===== src/rtl/cfu_table_controller.sv =====
// Arbiter and sequencer for a 32x16 custom-function LUT RAM shared by a
// lookup stream and a config port, with reset-time and bulk fill sweeps.
module cfu_table_controller #(
  parameter int unsigned INIT_ON_RESET = 1,
  parameter logic [15:0] INIT_VALUE    = 16'h0000,
  parameter int unsigned STARVE_LIMIT  = 8
) (
  input  logic        clock,
  input  logic        reset_n,
  input  logic        lookup_valid,
  output logic        lookup_ready,
  input  logic [4:0]  lookup_addr,
  output logic [15:0] lookup_rdata,
  output logic        lookup_rvalid,
  input  logic        cfg_valid,
  output logic        cfg_ready,
  input  logic        cfg_fill,
  input  logic [4:0]  cfg_addr,
  input  logic [15:0] cfg_data,
  output logic        busy,
  output logic        ram_we,
  output logic [4:0]  ram_addr,
  output logic [15:0] ram_din,
  input  logic [15:0] ram_dout
);

  typedef enum logic [1:0] {
    ST_INIT,
    ST_RUN,
    ST_FILL
  } state_t;

  localparam state_t     RESET_STATE = (INIT_ON_RESET != 0) ? ST_INIT : ST_RUN;
  localparam logic [7:0] STARVE_THR  = 8'(STARVE_LIMIT);

  state_t      state, state_nxt;
  logic [4:0]  sweep_ptr, sweep_nxt;
  logic [7:0]  starve_cnt, starve_nxt;
  logic [15:0] fill_data, fill_nxt;
  logic        lookup_fire;
  logic        cfg_fire;
  logic        starved;

  assign starved = (starve_cnt >= STARVE_THR);
  assign busy    = (state != ST_RUN);

  always_comb begin
    state_nxt    = state;
    sweep_nxt    = sweep_ptr;
    starve_nxt   = starve_cnt;
    fill_nxt     = fill_data;
    lookup_ready = 1'b0;
    cfg_ready    = 1'b0;
    lookup_fire  = 1'b0;
    cfg_fire     = 1'b0;
    ram_we       = 1'b0;
    ram_addr     = lookup_addr;
    ram_din      = cfg_data;

    unique case (state)
      ST_INIT, ST_FILL: begin
        ram_we    = 1'b1;
        ram_addr  = sweep_ptr;
        ram_din   = (state == ST_INIT) ? INIT_VALUE : fill_data;
        sweep_nxt = sweep_ptr + 5'd1;
        if (sweep_ptr == 5'd31) begin
          state_nxt = ST_RUN;
        end
      end
      ST_RUN: begin
        // A starved config write takes the port outright for one cycle.
        if (starved) begin
          cfg_ready = 1'b1;
        end else begin
          lookup_ready = 1'b1;
          cfg_ready    = !lookup_valid;
        end
        lookup_fire = lookup_valid && lookup_ready;
        cfg_fire    = cfg_valid && cfg_ready;
        if (cfg_fire) begin
          starve_nxt = '0;
          if (cfg_fill) begin
            fill_nxt  = cfg_data;
            state_nxt = ST_FILL;
          end else begin
            ram_we   = 1'b1;
            ram_addr = cfg_addr;
            ram_din  = cfg_data;
          end
        end else if (cfg_valid && (starve_cnt != 8'hff)) begin
          starve_nxt = starve_cnt + 8'd1;
        end
      end
      default: begin
        state_nxt = RESET_STATE;
      end
    endcase

    // Handshakes and writes are suppressed while reset is held, whatever the state.
    if (!reset_n) begin
      lookup_ready = 1'b0;
      cfg_ready    = 1'b0;
      lookup_fire  = 1'b0;
      cfg_fire     = 1'b0;
      ram_we       = 1'b0;
    end
  end

  always_ff @(posedge clock or negedge reset_n) begin
    if (!reset_n) begin
      state         <= RESET_STATE;
      sweep_ptr     <= '0;
      starve_cnt    <= '0;
      fill_data     <= '0;
      lookup_rdata  <= '0;
      lookup_rvalid <= 1'b0;
    end else begin
      state         <= state_nxt;
      sweep_ptr     <= sweep_nxt;
      starve_cnt    <= starve_nxt;
      fill_data     <= fill_nxt;
      lookup_rvalid <= lookup_fire;
      if (lookup_fire) begin
        lookup_rdata <= ram_dout;
      end
    end
  end

endmodule


===== config.mk =====
export PLATFORM = asap7
export DESIGN_NAME = cfu_table_controller
export DESIGN_NICKNAME = d
export VERILOG_FILES = /design/src/rtl/cfu_table_controller.sv
export SDC_FILE = /design/constraint.sdc
export NUM_CORES = 1
export LEC_CHECK = 0
export ABC_CLOCK_PERIOD_IN_PS = 190
export BUFFER_PORTS_ARGS = -buffer_cell BUFx4_ASAP7_75t_R
export CORE_UTILIZATION = 45
export CORNER = BC
export DETAILED_ROUTE_END_ITERATION = 8
export PLACE_DENSITY = 0.74
export SLEW_MARGIN = 30
export SYNTH_ARGS = -nofsm -noshare
export SYNTH_HDL_FRONTEND = slang
export SYNTH_SLANG_ARGS = --single-unit

===== constraint.sdc =====
# times in ps, capacitances in fF
create_clock -name clock -period 190 [get_ports clock]
set_input_delay 38 -clock clock [delete_from_list [all_inputs] [get_ports clock]]
set_output_delay 38 -clock clock [all_outputs]
set_load 1 [all_outputs]

===== asap7_excerpts/config.mk =====
# Excerpt of asap7/config.mk
# The design's config.mk overrides what is set with ?=.
export DONT_USE_CELLS          = *x1p*_ASAP7* *xp*_ASAP7*
export DONT_USE_CELLS          += SDF* ICG*
export MIN_ROUTING_LAYER       ?= M2
export MIN_CLK_ROUTING_LAYER   ?= M4
export MAX_ROUTING_LAYER       ?= M7

===== asap7_excerpts/tech.lef =====
# Excerpt of asap7/lef/asap7_tech_1x_201209.lef
LAYER M2
  TYPE ROUTING ;
  DIRECTION HORIZONTAL ;
  WIDTH 0.018 ;
  PITCH 0.045 0.036 ;
END M2
LAYER M3
  TYPE ROUTING ;
  DIRECTION VERTICAL ;
  PITCH 0.036 ;
  WIDTH 0.018 ;
END M3
LAYER M4
  TYPE ROUTING ;
  DIRECTION HORIZONTAL ;
  PITCH 0.048 ;
  WIDTH 0.024 ;
END M4
LAYER M5
  TYPE ROUTING ;
  DIRECTION VERTICAL ;
  PITCH 0.048 ;
  WIDTH 0.024 ;
END M5
LAYER M6
  TYPE ROUTING ;
  DIRECTION HORIZONTAL ;
  PITCH 0.064 ;
  WIDTH 0.032 ;
END M6
LAYER M7
  TYPE ROUTING ;
  DIRECTION VERTICAL ;
  PITCH 0.064 ;
  WIDTH 0.032 ;
  TYPE ROUTING ;
  DIRECTION VERTICAL ;
END M7
# Excerpt of asap7/lef/asap7sc7p5t_28_R_1x_220121a.lef
SITE asap7sc7p5t
  CLASS CORE ;
  SIZE 0.054 BY 0.270 ;
END asap7sc7p5t

===== asap7_excerpts/setRC.tcl =====
# Excerpt of asap7/setRC.tcl
# kohm/um and fF/um, for estimates until the routed wires are extracted.
set_layer_rc -layer M2 -resistance 4.62311E-02 -capacitance 1.84542E-01
set_layer_rc -layer M3 -resistance 3.63251E-02 -capacitance 1.53955E-01
set_layer_rc -layer M4 -resistance 2.03083E-02 -capacitance 1.89434E-01
set_layer_rc -layer M5 -resistance 1.93005E-02 -capacitance 1.71593E-01
set_layer_rc -layer M6 -resistance 1.18619E-02 -capacitance 1.76146E-01
set_layer_rc -layer M7 -resistance 1.25311E-02 -capacitance 1.47030E-01
set_wire_rc -signal -resistance 3.23151E-02 -capacitance 1.73323E-01
set_wire_rc -clock -resistance 5.13971E-02 -capacitance 1.44549E-01

===== asap7_excerpts/cells.lib =====
/* An excerpt, not the whole library; the values are those that the flow read. It holds, for a
   selection of cell families, the type with the most instances after synthesis (run 1). Some cells
   of the worst setup path after layout (run 1) are included. Some of that path's arcs have their
   delay table, in full. Further tables are examples, with their first few index points only. Units
   and nominal conditions, the same in each file, are given once. Other cells, attributes and tables
   are omitted. */
/* asap7/lib/NLDM/asap7sc7p5t_AO_RVT_FF_nldm_211120.lib.gz */
library (asap7sc7p5t_AO_RVT_FF_nldm_211120) {
  delay_model : table_lookup;
  capacitive_load_unit (1,ff);
  leakage_power_unit : "1pW";
  time_unit : "1ps";
  voltage_unit : "1V";
  input_threshold_pct_fall : 50;
  input_threshold_pct_rise : 50;
  nom_temperature : 0;
  nom_voltage : 0.77;
  output_threshold_pct_fall : 50;
  output_threshold_pct_rise : 50;
  slew_lower_threshold_pct_fall : 10;
  slew_lower_threshold_pct_rise : 10;
  slew_upper_threshold_pct_fall : 90;
  slew_upper_threshold_pct_rise : 90;
  operating_conditions (PVT_0P77V_0C) {
    process : 1;
    temperature : 0;
    voltage : 0.77;
  }
  lu_table_template (delay_template_7x7_x1) {
    variable_1 : input_net_transition;
    variable_2 : total_output_net_capacitance;
  }
  cell (AO211x2_ASAP7_75t_R) {
    area : 0.23328;
    pin (Y) {
      direction : output;
      function : "(A1 * A2) + (B) + (C)";
      max_capacitance : 92.16;
      timing () {
        related_pin : "A2";
        timing_sense : positive_unate;
        timing_type : combinational;
        cell_rise (delay_template_7x7_x1) {
          index_1 ("5, 10, 20, 40, 80, 160, 320");
          index_2 ("1.44, 2.88, 5.76, 11.52, 23.04, 46.08, 92.16");
          values ( \
            "20.2648, 22.9895, 27.558, 35.7007, 51.1727, 81.6905, 142.53", \
            "21.2066, 23.9385, 28.5103, 36.6463, 52.1224, 82.6461, 143.479", \
            "23.1081, 25.8262, 30.3513, 38.5315, 53.9858, 84.5098, 145.294", \
            "26.383, 29.1402, 33.7711, 41.9477, 57.4455, 87.985, 148.816", \
            "31.771, 34.6347, 39.2787, 47.4795, 63.0521, 93.5981, 154.516", \
            "39.5557, 42.5225, 47.294, 55.5888, 71.1523, 101.753, 162.762", \
            "50.9238, 54.1365, 59.2373, 67.6369, 83.3518, 113.989, 174.981" \
          );
        }
      }
    }
    pin (A1) {
      direction : input;
      capacitance : 0.99904;
      rise_capacitance : 0.983469;
      fall_capacitance : 0.99904;
    }
    pin (A2) {
      direction : input;
      capacitance : 0.946684;
      rise_capacitance : 0.937693;
      fall_capacitance : 0.946684;
    }
    pin (B) {
      direction : input;
      capacitance : 0.903784;
      rise_capacitance : 0.888468;
      fall_capacitance : 0.903784;
    }
    pin (C) {
      direction : input;
      capacitance : 0.944065;
      rise_capacitance : 0.944065;
      fall_capacitance : 0.942056;
    }
  }
}
/* asap7/lib/NLDM/asap7sc7p5t_INVBUF_RVT_FF_nldm_220122.lib.gz */
library (asap7sc7p5t_INVBUF_RVT_FF_nldm_211120) {
  lu_table_template (delay_template_7x7_x1) {
    variable_1 : input_net_transition;
    variable_2 : total_output_net_capacitance;
  }
  cell (BUFx6f_ASAP7_75t_R) {
    area : 0.1458;
    pin (Y) {
      direction : output;
      function : "A";
      max_capacitance : 184.32;
      timing () {
        related_pin : "A";
        timing_sense : positive_unate;
        timing_type : combinational;
        cell_rise (delay_template_7x7_x1) {
          index_1 ("5, 10, 20, 40, 80, 160, 320");
          index_2 ("2.88, 5.76, 11.52, 23.04, 46.08, 92.16, 184.32");
          values ( \
            "11.1796, 12.8783, 15.8158, 21.211, 31.6714, 52.4367, 93.878", \
            "12.7552, 14.4453, 17.3573, 22.7503, 33.1754, 54.0266, 95.4381", \
            "15.2904, 17.0001, 19.9247, 25.3504, 35.7968, 56.5456, 97.9057", \
            "18.7636, 20.5212, 23.5191, 28.9429, 39.4394, 60.216, 101.649", \
            "23.2679, 25.1298, 28.2278, 33.6601, 44.03, 64.9119, 106.453", \
            "28.7549, 30.8306, 34.1025, 39.6278, 50.11, 70.8639, 112.367", \
            "34.8474, 37.2272, 40.9109, 46.8083, 57.3144, 77.7961, 119.399" \
          );
        }
      }
    }
    pin (A) {
      direction : input;
      capacitance : 1.33316;
      rise_capacitance : 1.33316;
      fall_capacitance : 1.32962;
    }
  }
  cell (INVx1_ASAP7_75t_R) {
    area : 0.04374;
    leakage_power () {
      value : 32.6162;
    }
    pin (Y) {
      direction : output;
      function : "!A";
      max_capacitance : 46.08;
    }
    pin (A) {
      direction : input;
      capacitance : 0.683716;
      rise_capacitance : 0.683678;
      fall_capacitance : 0.683716;
    }
  }
}
/* asap7/lib/NLDM/asap7sc7p5t_OA_RVT_FF_nldm_211120.lib.gz */
library (asap7sc7p5t_OA_RVT_FF_nldm_211120) {
  cell (OAI21x1_ASAP7_75t_R) {
    area : 0.11664;
    leakage_power () {
      value : 91.5746;
    }
    pin (Y) {
      direction : output;
      function : "(!A1 * !A2) + (!B)";
      max_capacitance : 46.08;
    }
    pin (A1) {
      direction : input;
      capacitance : 1.23921;
      rise_capacitance : 1.23921;
      fall_capacitance : 1.22492;
    }
    pin (A2) {
      direction : input;
      capacitance : 1.07892;
      rise_capacitance : 1.07761;
      fall_capacitance : 1.07892;
    }
    pin (B) {
      direction : input;
      capacitance : 1.37889;
      rise_capacitance : 1.37827;
      fall_capacitance : 1.37889;
    }
  }
}
/* asap7/lib/NLDM/asap7sc7p5t_SIMPLE_RVT_FF_nldm_211120.lib.gz */
library (asap7sc7p5t_SIMPLE_RVT_FF_nldm_250407) {
  cell (AND3x1_ASAP7_75t_R) {
    area : 0.08748;
    cell_leakage_power : 64.4823;
    leakage_power () {
      value : 64.4823;
    }
    pin (Y) {
      direction : output;
      function : "(A * B * C)";
      max_capacitance : 46.08;
    }
    pin (A) {
      direction : input;
      capacitance : 0.653322;
      rise_capacitance : 0.652422;
      fall_capacitance : 0.653322;
    }
    pin (B) {
      direction : input;
      capacitance : 0.612447;
      rise_capacitance : 0.612447;
      fall_capacitance : 0.601276;
    }
    pin (C) {
      direction : input;
      capacitance : 0.645417;
      rise_capacitance : 0.645417;
      fall_capacitance : 0.633478;
    }
  }
}
/* asap7/lib/NLDM/asap7sc7p5t_SEQ_RVT_FF_nldm_220123.lib */
library (asap7sc7p5t_SEQ_RVT_FF_nldm_220123) {
  power_lut_template (passive_power_template_7x1) {
    variable_1 : input_transition_time;
  }
  cell (DFFASRHQNx1_ASAP7_75t_R) {
    area : 0.37908;
    leakage_power () {
      value : 190.671;
    }
    pin (QN) {
      direction : output;
      function : "IQN";
      max_capacitance : 46.08;
    }
    pin (CLK) {
      direction : input;
      capacitance : 0.503152;
      rise_capacitance : 0.503152;
      fall_capacitance : 0.502958;
      internal_power () {
        when : "(!D * !RESETN * !SETN * !QN)";
        rise_power (passive_power_template_7x1) {
          index_1 ("5, 10");
          values ( \
            "0.3345, 0.32966" \
          );
        }
      }
    }
    pin (D) {
      direction : input;
      capacitance : 0.623429;
      rise_capacitance : 0.623429;
      fall_capacitance : 0.620511;
    }
    pin (RESETN) {
      direction : input;
      capacitance : 0.802909;
      rise_capacitance : 0.802909;
      fall_capacitance : 0.800303;
    }
    pin (SETN) {
      direction : input;
      capacitance : 1.16446;
      rise_capacitance : 1.16211;
      fall_capacitance : 1.16446;
    }
    ff (IQN,IQNN) {
      clear : "!SETN";
      clocked_on : "CLK";
      next_state : "!D";
      preset : "!RESETN";
    }
  }
}

The excerpt's cells in the synthesized netlist (run 1)
{ "synth_cell_usage": {"columns": ["cell", "count", "area_um2"], "rows": [
  ["DFFASRHQNx1", 48, 18.196],
  ["INVx1", 38, 1.662],
  ["AND3x1", 26, 2.274],
  ["OAI21x1", 20, 2.333],
  ["BUFx6f", 2, 0.292],
  ["AO211x2", 1, 0.233],
  ["other types (27)", 123, 13.093],
  ["total", 258, 38.083]
]} }

Worst setup path after layout (run 1), arc by arc
Extracted parasitics: loads include the wires, and delays are computed at the effective capacitance, not at the whole load.
{ "layout_path_start": {"path_kind": "reg2out", "launch_clk_at_ps": 41.9} }
{ "layout_arcs": {"columns": ["cell", "arc", "edges", "wire_delay_in_ps", "in_slew_ps", "output_load_fF", "arc_delay_ps"], "rows": [
  ["DFFASRHQNx1", "CLK -> QN", "rise -> rise", 0.0, 32.7, 1.92, 49.1],
  ["AND5x2", "D -> Y", "rise -> rise", 0.2, 21.7, 2.42, 33.2],
  ["BUFx6f", "A -> Y", "rise -> rise", 0.2, 14.8, 2.62, 13.8],
  ["AO211x2", "A2 -> Y", "rise -> rise", 0.2, 6.2, 6.12, 27.9],
  ["NAND2x1", "B -> Y", "rise -> fall", 0.5, 23.9, 1.17, 9.4],
  ["AOI22x1", "B1 -> Y", "fall -> rise", 0.1, 12.1, 1.47, 13.0],
  ["BUFx4f", "A -> Y", "rise -> rise", 0.2, 24.2, 1.20, 15.9]
]} }
{ "layout_path_end": {"t_arrival_ps": 205.5, "required_time_ps": 152.0, "slack_ps": -53.5} }

==> results of run 1 <==
flip-flops by register name, indices dropped and copies added (netlist names):
register       cells
lookup_rvalid      1
starve_cnt         8
sweep_ptr          5
lookup_rdata      16
fill_data         16
state              2
worst max-delay path by stage:
stage,start,end,cells after the start
floorplan,starve_cnt[6],ram_we,5
global placement,starve_cnt[6],ram_addr[0],6
detailed placement,starve_cnt[6],ram_addr[0],6
CTS,starve_cnt[3],ram_addr[0],6
global route,starve_cnt[6],ram_addr[4],6
finish,starve_cnt[6],ram_addr[0],6
stage by stage:
| stage | area, um^2 | hold WS [ps] | setup slack, ps | setup TNS (ps) | std cells |
|---|---|---|---|---|---|
| 2_1_floorplan | 40.14 | 21.10 | 0.3715 | 0 | 305 |
| 3_3_place_gp | 51.79 | 41.65 | -6.681 | -28.56 | 466 |
| 3_5_place_dp | 51.79 | 42.14 | -8.679 | -42.29 | 466 |
| 4_1_cts | 57.07 | 12.64 | -53.70 | -1159 | 498 |
| 5_1_grt | 57.55 | 11.50 | -58.51 | -1507 | 500 |
| 6_report | 57.55 | 12.95 | -53.55 | -1231 | 500 |
power by group through the flow:
stage / clock network [uW] / registers [uW] / logic (uW)
after global placement: 0 / 703 / 1230
after global routing: 219 / 705 / 1670
final: 208 / 694 / 1610
after detailed placement: 0 / 706 / 1240
after floorplan: 0 / 688 / 793
after CTS: 210 / 694 / 1580
worst register-to-register path: cells and delay by family (launching register included):
family                 cells  stage delay (ps)
buffers and inverters      6               85
flip-flops                 1               49
AND/OR/NAND/NOR            3               48
AO/OA/AOI/OAI              1               11
routing by layer:
layer / global-route usage [%] / share of wire [%]
M2: 18.05 / 34
M3: 17.93 / 51
M4: 3.929 / 11
M5: 2.326 / 4.1
M6: 0 / 0
M7: 0 / 0
what timing repair did:
action                                  4_1_cts  5_1_grt
pin swaps                                    49       22
gates cloned                                  7        1
setup buffers                                17        4
resized for setup                            63       15
endpoints found under the setup margin       57       71
logic make-up after synthesis:
kind of cell	after synthesis
AOI/OAI and AO/OA	82
and+or+nand+nor	67
buffers and inverters	55
DFF	48
xor gates and xnor gates	5
other	1
cell type report:
type                            instances  area (um^2)
Fill cell                             447        23.77
Sequential cell                        48        18.20
Inverter                               39        1.764
Timing Repair Buffer                  132        15.06
Multi-Input combinational cell        159        17.71
Tap cell                               66        1.925
Clock inverter                          1      0.07290
Clock buffer                            7       0.7144
Tie cell                               48        2.100
placed cells by master, fill, tap and decap left out, drive strengths merged:
cell	n
DFFASRHQN	48
AOI22	5
OA21	5
AO32	1
AOI211	1
OAI22	8
INV	40
BUF	139
OR2	1
AND4	1
NAND2	13
AND5	1
OR3	11
OAI21	20
AND3	26
OR4	3
NOR2	4
XNOR2	3
AOI21	15
AO211	1
OR5	3
AO21	26
XOR2	2
TIEHI	48
AND2	9
==> impl_results.md, run 1 <==
- Die area: 125.4 um^2
- Worst hold endpoint: lookup_rdata[5]
- Synth area leaders: DFFASRHQNx1, OAI21x1, AND3x1
- Layout Nets: 480
- IO Pins: 89
- Worst-Skew Late Latency: 42 ps
- Switching Fraction: 36.58%
- CP startpoint kind: flip-flop
- Worst Path Max Fanout: 5
- Status: complete, but fails checks
- Num CTS Buffers: 5
- Register-to-register setup slack: -18 ps
- Hold Crit Class: in2reg
- Async S/R FF share, synth: 100.0%
- Worst Tran Pin Value: 113.9 ps
- Leak: 0.03411 uW
- Hold path cells: 2
- M4 Wirelength: 96 um
- Hold Startpoint: ram_dout[5]
- Count leader, synth: DFFASRHQNx1
- Hold_buf cts: 0
- R2R cell count: 10
- Drt initial violations: 70
- Share of cells above drive strength 1: 41.71%
- First-pass GRT wire length: 1.413 mm
- Row count: 33
- Pwr Density: 43700 mW/mm^2
- Logic gate share of total power: 64.1%
- WL M3: 446 um
- Post-DP HPWL: 616.2 um
- Max Root-Sink Buffers: 2
- Fin worst setup slack: -53.55 ps
- Adder-cell area share of the yosys netlist: 0%
- Mapped Area: 38.08 um^2
- Max-slew violations: 0
- Total power: 2515 uW
- Internal: 1595 uW
- Grt total ovfl: 0
- Area grow syn2layout: 51.11%
- Maximum vdd drop: 11.54 mV
- Clk sinks: 48
- Crit path buf inv count: 2
- Core Area: 81.31 um^2
- # DRC: 0
- Flop pwr share: 27.6%
- Ant diodes: 0
- Synth Instances: 258
- Clock skew: 5.110 ps
- Final Util: 70.77%
- Compound-cell area share of the yosys netlist: 24.69%
- Chip height: 11.20 um
- Worst relative slew slack: 64.40%
- CP arrival: 206 ps
- Finish-stage setup viols: 62
- Failing checks: negative setup slack
- Cell taking the most area after synthesis: DFFASRHQNx1
- Number of H-tree levels: 2
- Seq/Total Area, Yosys: 47.78%
- Critical path type: reg2out
- Routed vias/inst: 6.186
- Clk pwr share: 8.3%
- Final Wtd Congestion: 0.5419
- Synth cell types: 33
- M2 WL: 298 um
- Die Width: 11.20 um
- Buffers added on ports: 88
- RSZ-0062 raised after global routing: yes
- Switching power: 920.0 uW
- Largest family of logic cells by synthesized area: compound AO/OA/AOI/OAI gates
- Final worst path period need: 243.5 ps
- Slowest-stage cell, CP: DFFASRHQNx1
- Seq cells post-synth: 48
- Worst-path clk slew: 33 ps
- Worst reg2reg endpoint: fill_data[9]
- Crit path cell chain: AND5x2 -> BUFx6f -> AO211x2 -> NAND2x1 -> AOI22x1 -> BUFx4f
- Vias: 3093
- Initial Utilization: 46.84%
- CP peak stage delay: 49 ps
- Tot GR Track Use: 8.651%
- Fmax: 4.106 GHz
- Final hold violations: 0
- Simple-gate share of the synthesized area: 16.92%
- Max Cap Viol: 0
- 1st-pass router iterations: 4
- Root buf cell: BUFx2
- Antenna-violating nets left: 0
- Largest net degree at the start of global routing: 49
- Vias in the first global route: 3089
- Post-synthesis xor/xnor area fraction: 2.106%
- WL per Instance: 1.756 um
- Final wirelength: 878 um
- Top_reg_cell synth: DFFASRHQNx1
- Worst EP required: 152 ps
- Period utilisation layout: 128.2%
- Synthesized area per cell: 0.1476 um^2
- Commonest cells in the synthesized netlist: DFFASRHQNx1, INVx1, AND3x1, OAI21x1, AO21x1
- Crit-path leading delay family: flip-flops
- CTS tree: built
- Critical Path Sink Type: primary output
- Ys Warns: 1
- Synth top area share: 47.78%
- Worst flop-to-flop path startpoint: starve_cnt[7]
Note: power is estimated with default switching activity, not from simulation.
==> inputs of run 2 (changes only) <==
--- a/config.mk
+++ b/config.mk
@@ -5,13 +5,13 @@
 export SDC_FILE = /design/constraint.sdc
 export NUM_CORES = 1
 export LEC_CHECK = 0
-export ABC_CLOCK_PERIOD_IN_PS = 190
+export ABC_CLOCK_PERIOD_IN_PS = 250
 export BUFFER_PORTS_ARGS = -buffer_cell BUFx4_ASAP7_75t_R
 export CORE_UTILIZATION = 45
 export CORNER = BC
 export DETAILED_ROUTE_END_ITERATION = 8
-export PLACE_DENSITY = 0.74
-export SLEW_MARGIN = 30
+export PLACE_DENSITY = 0.72
+export SLEW_MARGIN = 20
 export SYNTH_ARGS = -nofsm -noshare
 export SYNTH_HDL_FRONTEND = slang
 export SYNTH_SLANG_ARGS = --single-unit
==> constraint.sdc (replaced) <==
# times in ps, capacitances in fF
create_clock -name clock -period 250 [get_ports clock]
set_input_delay 50 -clock clock [delete_from_list [all_inputs] [get_ports clock]]
set_output_delay 50 -clock clock [all_outputs]
set_load 1 [all_outputs]
==> impl_results.md, run 2 (synthesized netlist as in run 1, its figures left out) <==
- Placed cell area: 50.27 um^2 (-2.9%)
- Commonest non-fill, non-tap cell in the layout: BUFx4
- Leak: 0.02673 uW (-22%)
- Slowest-stage cell, CP: DFFASRHQNx1
- Routed vias/inst: 6.190 (about the same)
- Final Hold Slack: 25.84 ps (+12.89 ps)
- Hold Crit Class: in2reg
- Ant diodes: 0 (unchanged)
- Clk pwr share: 9.5% (+1.2 points)
- Max Cap Viol: 0 (unchanged)
- Clk sinks: 48 (unchanged)
- Worst Tran Pin Value: 101.0 ps (-12.91 ps)
- Buffers added on ports: 88 (unchanged)
- Clock skew: 3.529 ps (-1.581 ps)
- CP Launch Point: starve_cnt[3]
- Drt initial violations: 73 (+4.3%)
- Worst relative slew slack: 68.44% (+4.0 points)
- Die area: 125.4 um^2 (unchanged)
- Layout Nets: 448 (-6.7%)
- Final std cells w/o fill: 468 (-6.4%)
- Crit path cell chain: AND5x2 -> AOI211x1 -> BUFx6f -> AOI21x1 -> AOI22x1 -> BUFx4f
- Area grow syn2layout: 37.29%
- Worst flop-to-flop path startpoint: state[0]
- Pwr Density: 31020 mW/mm^2 (-29%)
- RSZ-0062 raised after global routing: yes
- Row count: 33 (unchanged)
- Critical path type: reg2out
- CP arrival: 198 ps (-7 ps)
- Post-DP HPWL: 594.4 um (-3.5%)
- Logic gate share of total power: 57.9% (-6.2 points)
- Biggest regs: fill_data: 16 flops, lookup_rdata: 16 flops, starve_cnt: 8 flops
- Root buf cell: BUFx2
- WL per Instance: 1.718 um (-2.2%)
- Hold Startpoint: ram_dout[5]
- Finish-stage setup viols: 0 (-100%)
- First-pass GRT wire length: 1.308 mm (-7.4%)
- Num CTS Buffers: 5 (unchanged)
- Status: completed
- WL M3: 387 um (-13%)
- IO Pins: 89 (unchanged)
- Vias: 2897 (-6.3%)
- # DRC: 0 (unchanged)
- Max Root-Sink Buffers: 2 (unchanged)
- Worst EP required: 200 ps (+48 ps)
- Final Wtd Congestion: 0.5304 (-2.1%)
- 1st-pass router iterations: 3 (-1)
- Initial Utilization: 46.84% (unchanged)
- Die Width: 11.20 um (unchanged)
- Switching Fraction: 37.68% (+1.1 points)
- Switching power: 611.2 uW (-34%)
- Final hold violations: 0 (unchanged)
- Final wirelength: 804 um (-8.4%)
- Grt total ovfl: 0 (unchanged)
- Fmax: 4.031 GHz
- CP startpoint kind: flip-flop
- Chip height: 11.20 um (unchanged)
- Fin worst setup slack: 1.934 ps (+55.48 ps)
- Worst-path clk slew: 31 ps (about the same)
- Antenna-violating nets left: 0 (unchanged)
- Final instance area: 52.28 um^2 (-9.1%)
- Tot GR Track Use: 8.011% (-0.64 points)
- # fillers: 454 (+1.6%)
- Vias in the first global route: 2849 (-7.8%)
- Most frequent cells in the layout: BUFx4, DFFASRHQNx1, TIEHIx1
- Core Area: 81.31 um^2 (unchanged)
- Final worst path period need: 248.1 ps
- Flop pwr share: 32.5% (+4.9 points)
- Share of cells above drive strength 1: 36.32% (-5.4 points)
- Internal: 1011 uW (-37%)
- CTS tree: built
- CP peak stage delay: 49 ps (about the same)
- Period utilisation layout: 99.23%
- Number of H-tree levels: 2 (unchanged)
- Worst slack, placed: 21.53 ps (+30.21 ps)
- Maximum vdd drop: 9.086 mV (-21%)
- Max-slew violations: 0 (unchanged)
- Worst Path Max Fanout: 5 (unchanged)
- Critical Path Sink Type: primary output
- Worst-Skew Late Latency: 41 ps (about the same)
- M4 Wirelength: 86 um (-10%)
- M2 WL: 295 um (-1.0%)
- Largest net degree at the start of global routing: 49 (unchanged)
- Placed cells: 450 (-3.4%)
- Final Util: 64.30% (-6.5 points)
[run 2: cell count changes in the layout (fill, tap and decap cells not counted), moves of 2 or more]
cell,delta
BUFx4,+21
BUFx6f,-21
BUFx3,-7
BUFx4f,-18
BUFx12f,-3
AND2x4,-4
BUFx8,-2
NAND2x1,+2
AND2x2,+2
NAND2x2,-4
[run 2: layout make-up]
class                      instances  area [um^2]  area share (%)
clock inverter                     1      0.07290          0.1394
timing repair buffer             105        10.85           20.75
tap                               66        1.925           3.681
clock buffer                       7       0.6707           1.283
inverter                          39        1.764           3.374
sequential                        48        18.20           34.80
tie                               48        2.100           4.016
multi-input combinational        154        16.71           31.96
[run 2: final timing paths]
| path | cells past startpoint | slack [ps] | endpoint |
|---|---|---|---|
| hold reg to reg | 1 | 43 | fill_data[9] |
| setup / recovery | 6 | 2 | ram_addr[2] |
| hold / removal | 2 | 26 | lookup_rdata[5] |
| max in group asynchronous | 2 | 186 | sweep_ptr[0] |
| min in group asynchronous | 2 | 41 | lookup_rdata[12] |
| setup reg to reg | 5 | 31 | starve_cnt[7] |
[run 2: power groups by stage]
stage | Combinational (uW) | Sequential [uW] | Clock, uW
6_report | 940 | 528 | 155
3_5_place_dp | 875 | 539 | 0
2_1_floorplan | 603 | 523 | 0
4_1_cts | 920 | 526 | 156
5_1_grt | 983 | 535 | 164
3_3_place_gp | 868 | 536 | 0
[run 2: per-layer routing]
layer	vias up	part of all wire, %	global-route usage (%)
M1	1111	-	-
M2	1565	37	17.35
M3	174	48	15.81
M4	47	11	3.766
M5	0	4.4	2.394
M6	0	0	0
M7	-	0	0
[run 2: metrics by stage]
step	TNS, ps	total power (uW)
floorplan	0	1126
global placement	0	1404
detailed placement	0	1414
CTS	0	1602
global route	-28.19	1682
finish	0	1622
[run 2: timing repair]
item / CTS / global route
setup buffers: 6 / 3
endpoints found under the setup margin: 13 / 14
pin swaps: 7 / 1
hold buffers: 0 / 0
gates resized for setup: 9 / 2
gates cloned: 0 / 1
[run 2: critical path: cells and delay by family (launching register included)]
family | cells | cell delay (ps)
AO/OA/AOI/OAI | 3 | 37
buffers and inverters | 2 | 34
flip-flops | 1 | 49
AND/OR/NAND/NOR | 1 | 35
==> inputs of run 3 (changes only) <==
--- a/config.mk
+++ b/config.mk
@@ -6,7 +6,7 @@
 export NUM_CORES = 1
 export LEC_CHECK = 0
 export ABC_CLOCK_PERIOD_IN_PS = 250
-export BUFFER_PORTS_ARGS = -buffer_cell BUFx4_ASAP7_75t_R
+export BUFFER_PORTS_ARGS = -buffer_cell BUFx2_ASAP7_75t_R
 export CORE_UTILIZATION = 45
 export CORNER = BC
 export DETAILED_ROUTE_END_ITERATION = 8
==> impl_results.md, run 3 (synthesized netlist as in run 1, its figures left out) <==
- Status: completed
- Share of cells above drive strength 1: 36.23% (-0.090 points)
- Internal: 927.5 uW (-8.2%)
- Logic gate share of total power: 56.0% (-1.9 points)
- Switching power: 602.1 uW (-1.5%)
- Clk sinks: 48 (unchanged)
- Drt initial violations: 78 (+6.8%)
- Register-to-register setup slack: 35 ps (+4 ps)
- Hold_buf cts: 0 (unchanged)
- Worst-path clk slew: 30 ps (-2 ps)
- Die area: 125.4 um^2 (unchanged)
- # fillers: 470 (+3.5%)
- Max-slew violations: 0 (unchanged)
- Hold Startpoint: cfg_data[2]
- Period utilisation layout: 99.53% (+0.30 points)
- Total power: 1530 uW (-5.7%)
- R2R cell count: 5 (unchanged)
- Final wirelength: 816 um (+1.5%)
- Worst Path Max Fanout: 5 (unchanged)
- Largest net degree at the start of global routing: 49 (unchanged)
- Maximum vdd drop: 10.34 mV (+14%)
- Ant diodes: 0 (unchanged)
- Pwr Density: 30780 mW/mm^2 (-0.77%)
- Most frequent cells in the layout: BUFx2, DFFASRHQNx1, TIEHIx1
- Leak: 0.02384 uW (-11%)
- Worst EP required: 200 ps (about the same)
- Critical path type: reg2out
- Chip height: 11.20 um (unchanged)
- Area grow syn2layout: 30.47%
- Max Root-Sink Buffers: 2 (unchanged)
- Vias: 2938 (+1.4%)
- Worst relative slew slack: 66.71% (-1.7 points)
- Final hold violations: 0 (unchanged)
- CTS tree: built
- Worst reg2reg endpoint: starve_cnt[7]
- Critical Path Sink Type: primary output
- Number of H-tree levels: 2 (unchanged)
- Row count: 33 (unchanged)
- Biggest regs: fill_data: 16 flops, lookup_rdata: 16 flops, starve_cnt: 8 flops
- Hold path cells: 3 (+1)
- IO Pins: 89 (unchanged)
- Worst-Skew Late Latency: 40 ps (about the same)
- Core Area: 81.31 um^2 (unchanged)
- Finish-stage setup viols: 0 (unchanged)
- Placed cells: 450 (unchanged)
- Initial Utilization: 46.84% (unchanged)
- Worst flop-to-flop path startpoint: state[0]
- Die Width: 11.20 um (unchanged)
- # DRC: 0 (unchanged)
- Num CTS Buffers: 5 (unchanged)
- Routed vias/inst: 6.264 (+1.2%)
- Antenna-violating nets left: 0 (unchanged)
- CP arrival: 199 ps (about the same)
- Total negative slack: 0 ps (unchanged)
- Layout Nets: 450 (+0.45%)
- Clock skew: 3.843 ps (+0.3140 ps)
- Worst Tran Pin Value: 106.5 ps (+5.523 ps)
- Final Wtd Congestion: 0.5294 (-0.19%)
- RSZ-0062 raised after global routing: yes
- Final worst path period need: 248.8 ps (+0.7621 ps)
- Vias in the first global route: 2909 (+2.1%)
- Buffers added on ports: 88 (unchanged)
- CP startpoint kind: flip-flop
- 1st-pass router iterations: 2 (-1)
- Commonest non-fill, non-tap cell in the layout: BUFx2
- Root buf cell: BUFx2
- Clk pwr share: 9.5% (about the same)
- Worst hold endpoint: fill_data[2]
- Tot GR Track Use: 8.037% (+0.026 points)
- Fmax: 4.019 GHz (-0.31%)
- Hold Crit Class: in2reg
- Final std cells w/o fill: 469 (+0.21%)
- Max Cap Viol: 0 (unchanged)
- Switching Fraction: 39.36% (+1.7 points)
- First-pass GRT wire length: 1.304 mm (-0.31%)
- Flop pwr share: 34.5% (+2.0 points)
- Grt total ovfl: 0 (unchanged)
- Post-DP HPWL: 604.4 um (+1.7%)
- WL per Instance: 1.740 um (+1.3%)
- Final Util: 61.11% (-3.2 points)
==> run 3: cell types whose count changed in the layout (fill, tap and decap cells not counted) <==
| cell | change |
|---|---|
| INVx3 | -1 |
| BUFx4f | -5 |
| INVx1 | +1 |
| BUFx6f | -2 |
| BUFx4 | -83 |
| INVx2 | -1 |
| BUFx2 | +83 |
| BUFx3 | +9 |
==> run 3: repair_timing <==
item / in CTS / in global routing
setup endpoints to repair: 13 / 14
setup buffers: 5 / 6
resized for setup: 7 / 1
gates cloned: 0 / 1
pin swaps: 9 / 4
==> run 3: worst max path at each step <==
stage / slack, ps / end / cells past startpoint / from
5_1_grt: -6 / ram_addr[1] / 6 / starve_cnt[3]
3_5_place_dp: 25 / ram_addr[3] / 5 / starve_cnt[6]
6_report: 1 / ram_addr[1] / 6 / starve_cnt[3]
4_1_cts: -0.7 / ram_addr[2] / 6 / starve_cnt[3]
2_1_floorplan: 48 / ram_we / 5 / starve_cnt[6]
3_3_place_gp: 29 / ram_addr[0] / 5 / starve_cnt[6]
==> run 3: power by group through the flow <==
stage	Sequential, uW	Clock [uW]	Combinational [uW]
2_1_floorplan	523	0	603
3_3_place_gp	536	0	777
3_5_place_dp	540	0	784
4_1_cts	527	148	827
5_1_grt	536	157	898
6_report	527	146	856
==> run 3: metal layers <==
layer | part of all wire (%) | global-route usage [%] | wire length (um) | up-vias
M5 | 4.8 | 2.529 | 39 | 0
M6 | 0 | 0 | 0 | 0
M4 | 11 | 3.539 | 90 | 51
M3 | 50 | 16.43 | 404 | 205
M7 | 0 | 0 | 0 | -
M2 | 34 | 16.81 | 281 | 1568
M1 | - | - | - | 1114
==> run 3: layout make-up <==
| cell class | instances | area [um^2] | area share, % |
|---|---|---|---|
| Tie cell | 48 | 2.100 | 4.225 |
| Sequential cell | 48 | 18.20 | 36.62 |
| Timing Repair Buffer | 107 | 8.340 | 16.78 |
| Multi-Input combinational cell | 154 | 16.71 | 33.63 |
| Tap cell | 66 | 1.925 | 3.873 |
| Inverter | 39 | 1.750 | 3.521 |
| Clock buffer | 7 | 0.6707 | 1.350 |
==> run 3: through the flow <==
step / setup WS (ps) / hold WS (ps) / instance area [um^2]
global route: -6.157 / 17.33 / 49.69
CTS: -0.6666 / 19.93 / 49.03
detailed placement: 24.98 / 42.22 / 47.71
floorplan: 48.37 / 33.10 / 40.14
finish: 1.172 / 20.31 / 49.69
global placement: 28.91 / 41.72 / 47.71
==> run 3: critical path, cell delays in order, from the launching register on <==
cell and delay [ps]:
DFFASRHQNx1 48, AND5x2 37, AOI211x1 17, BUFx6f 19, AOI21x1 10, AOI22x1 9
BUFx3 15
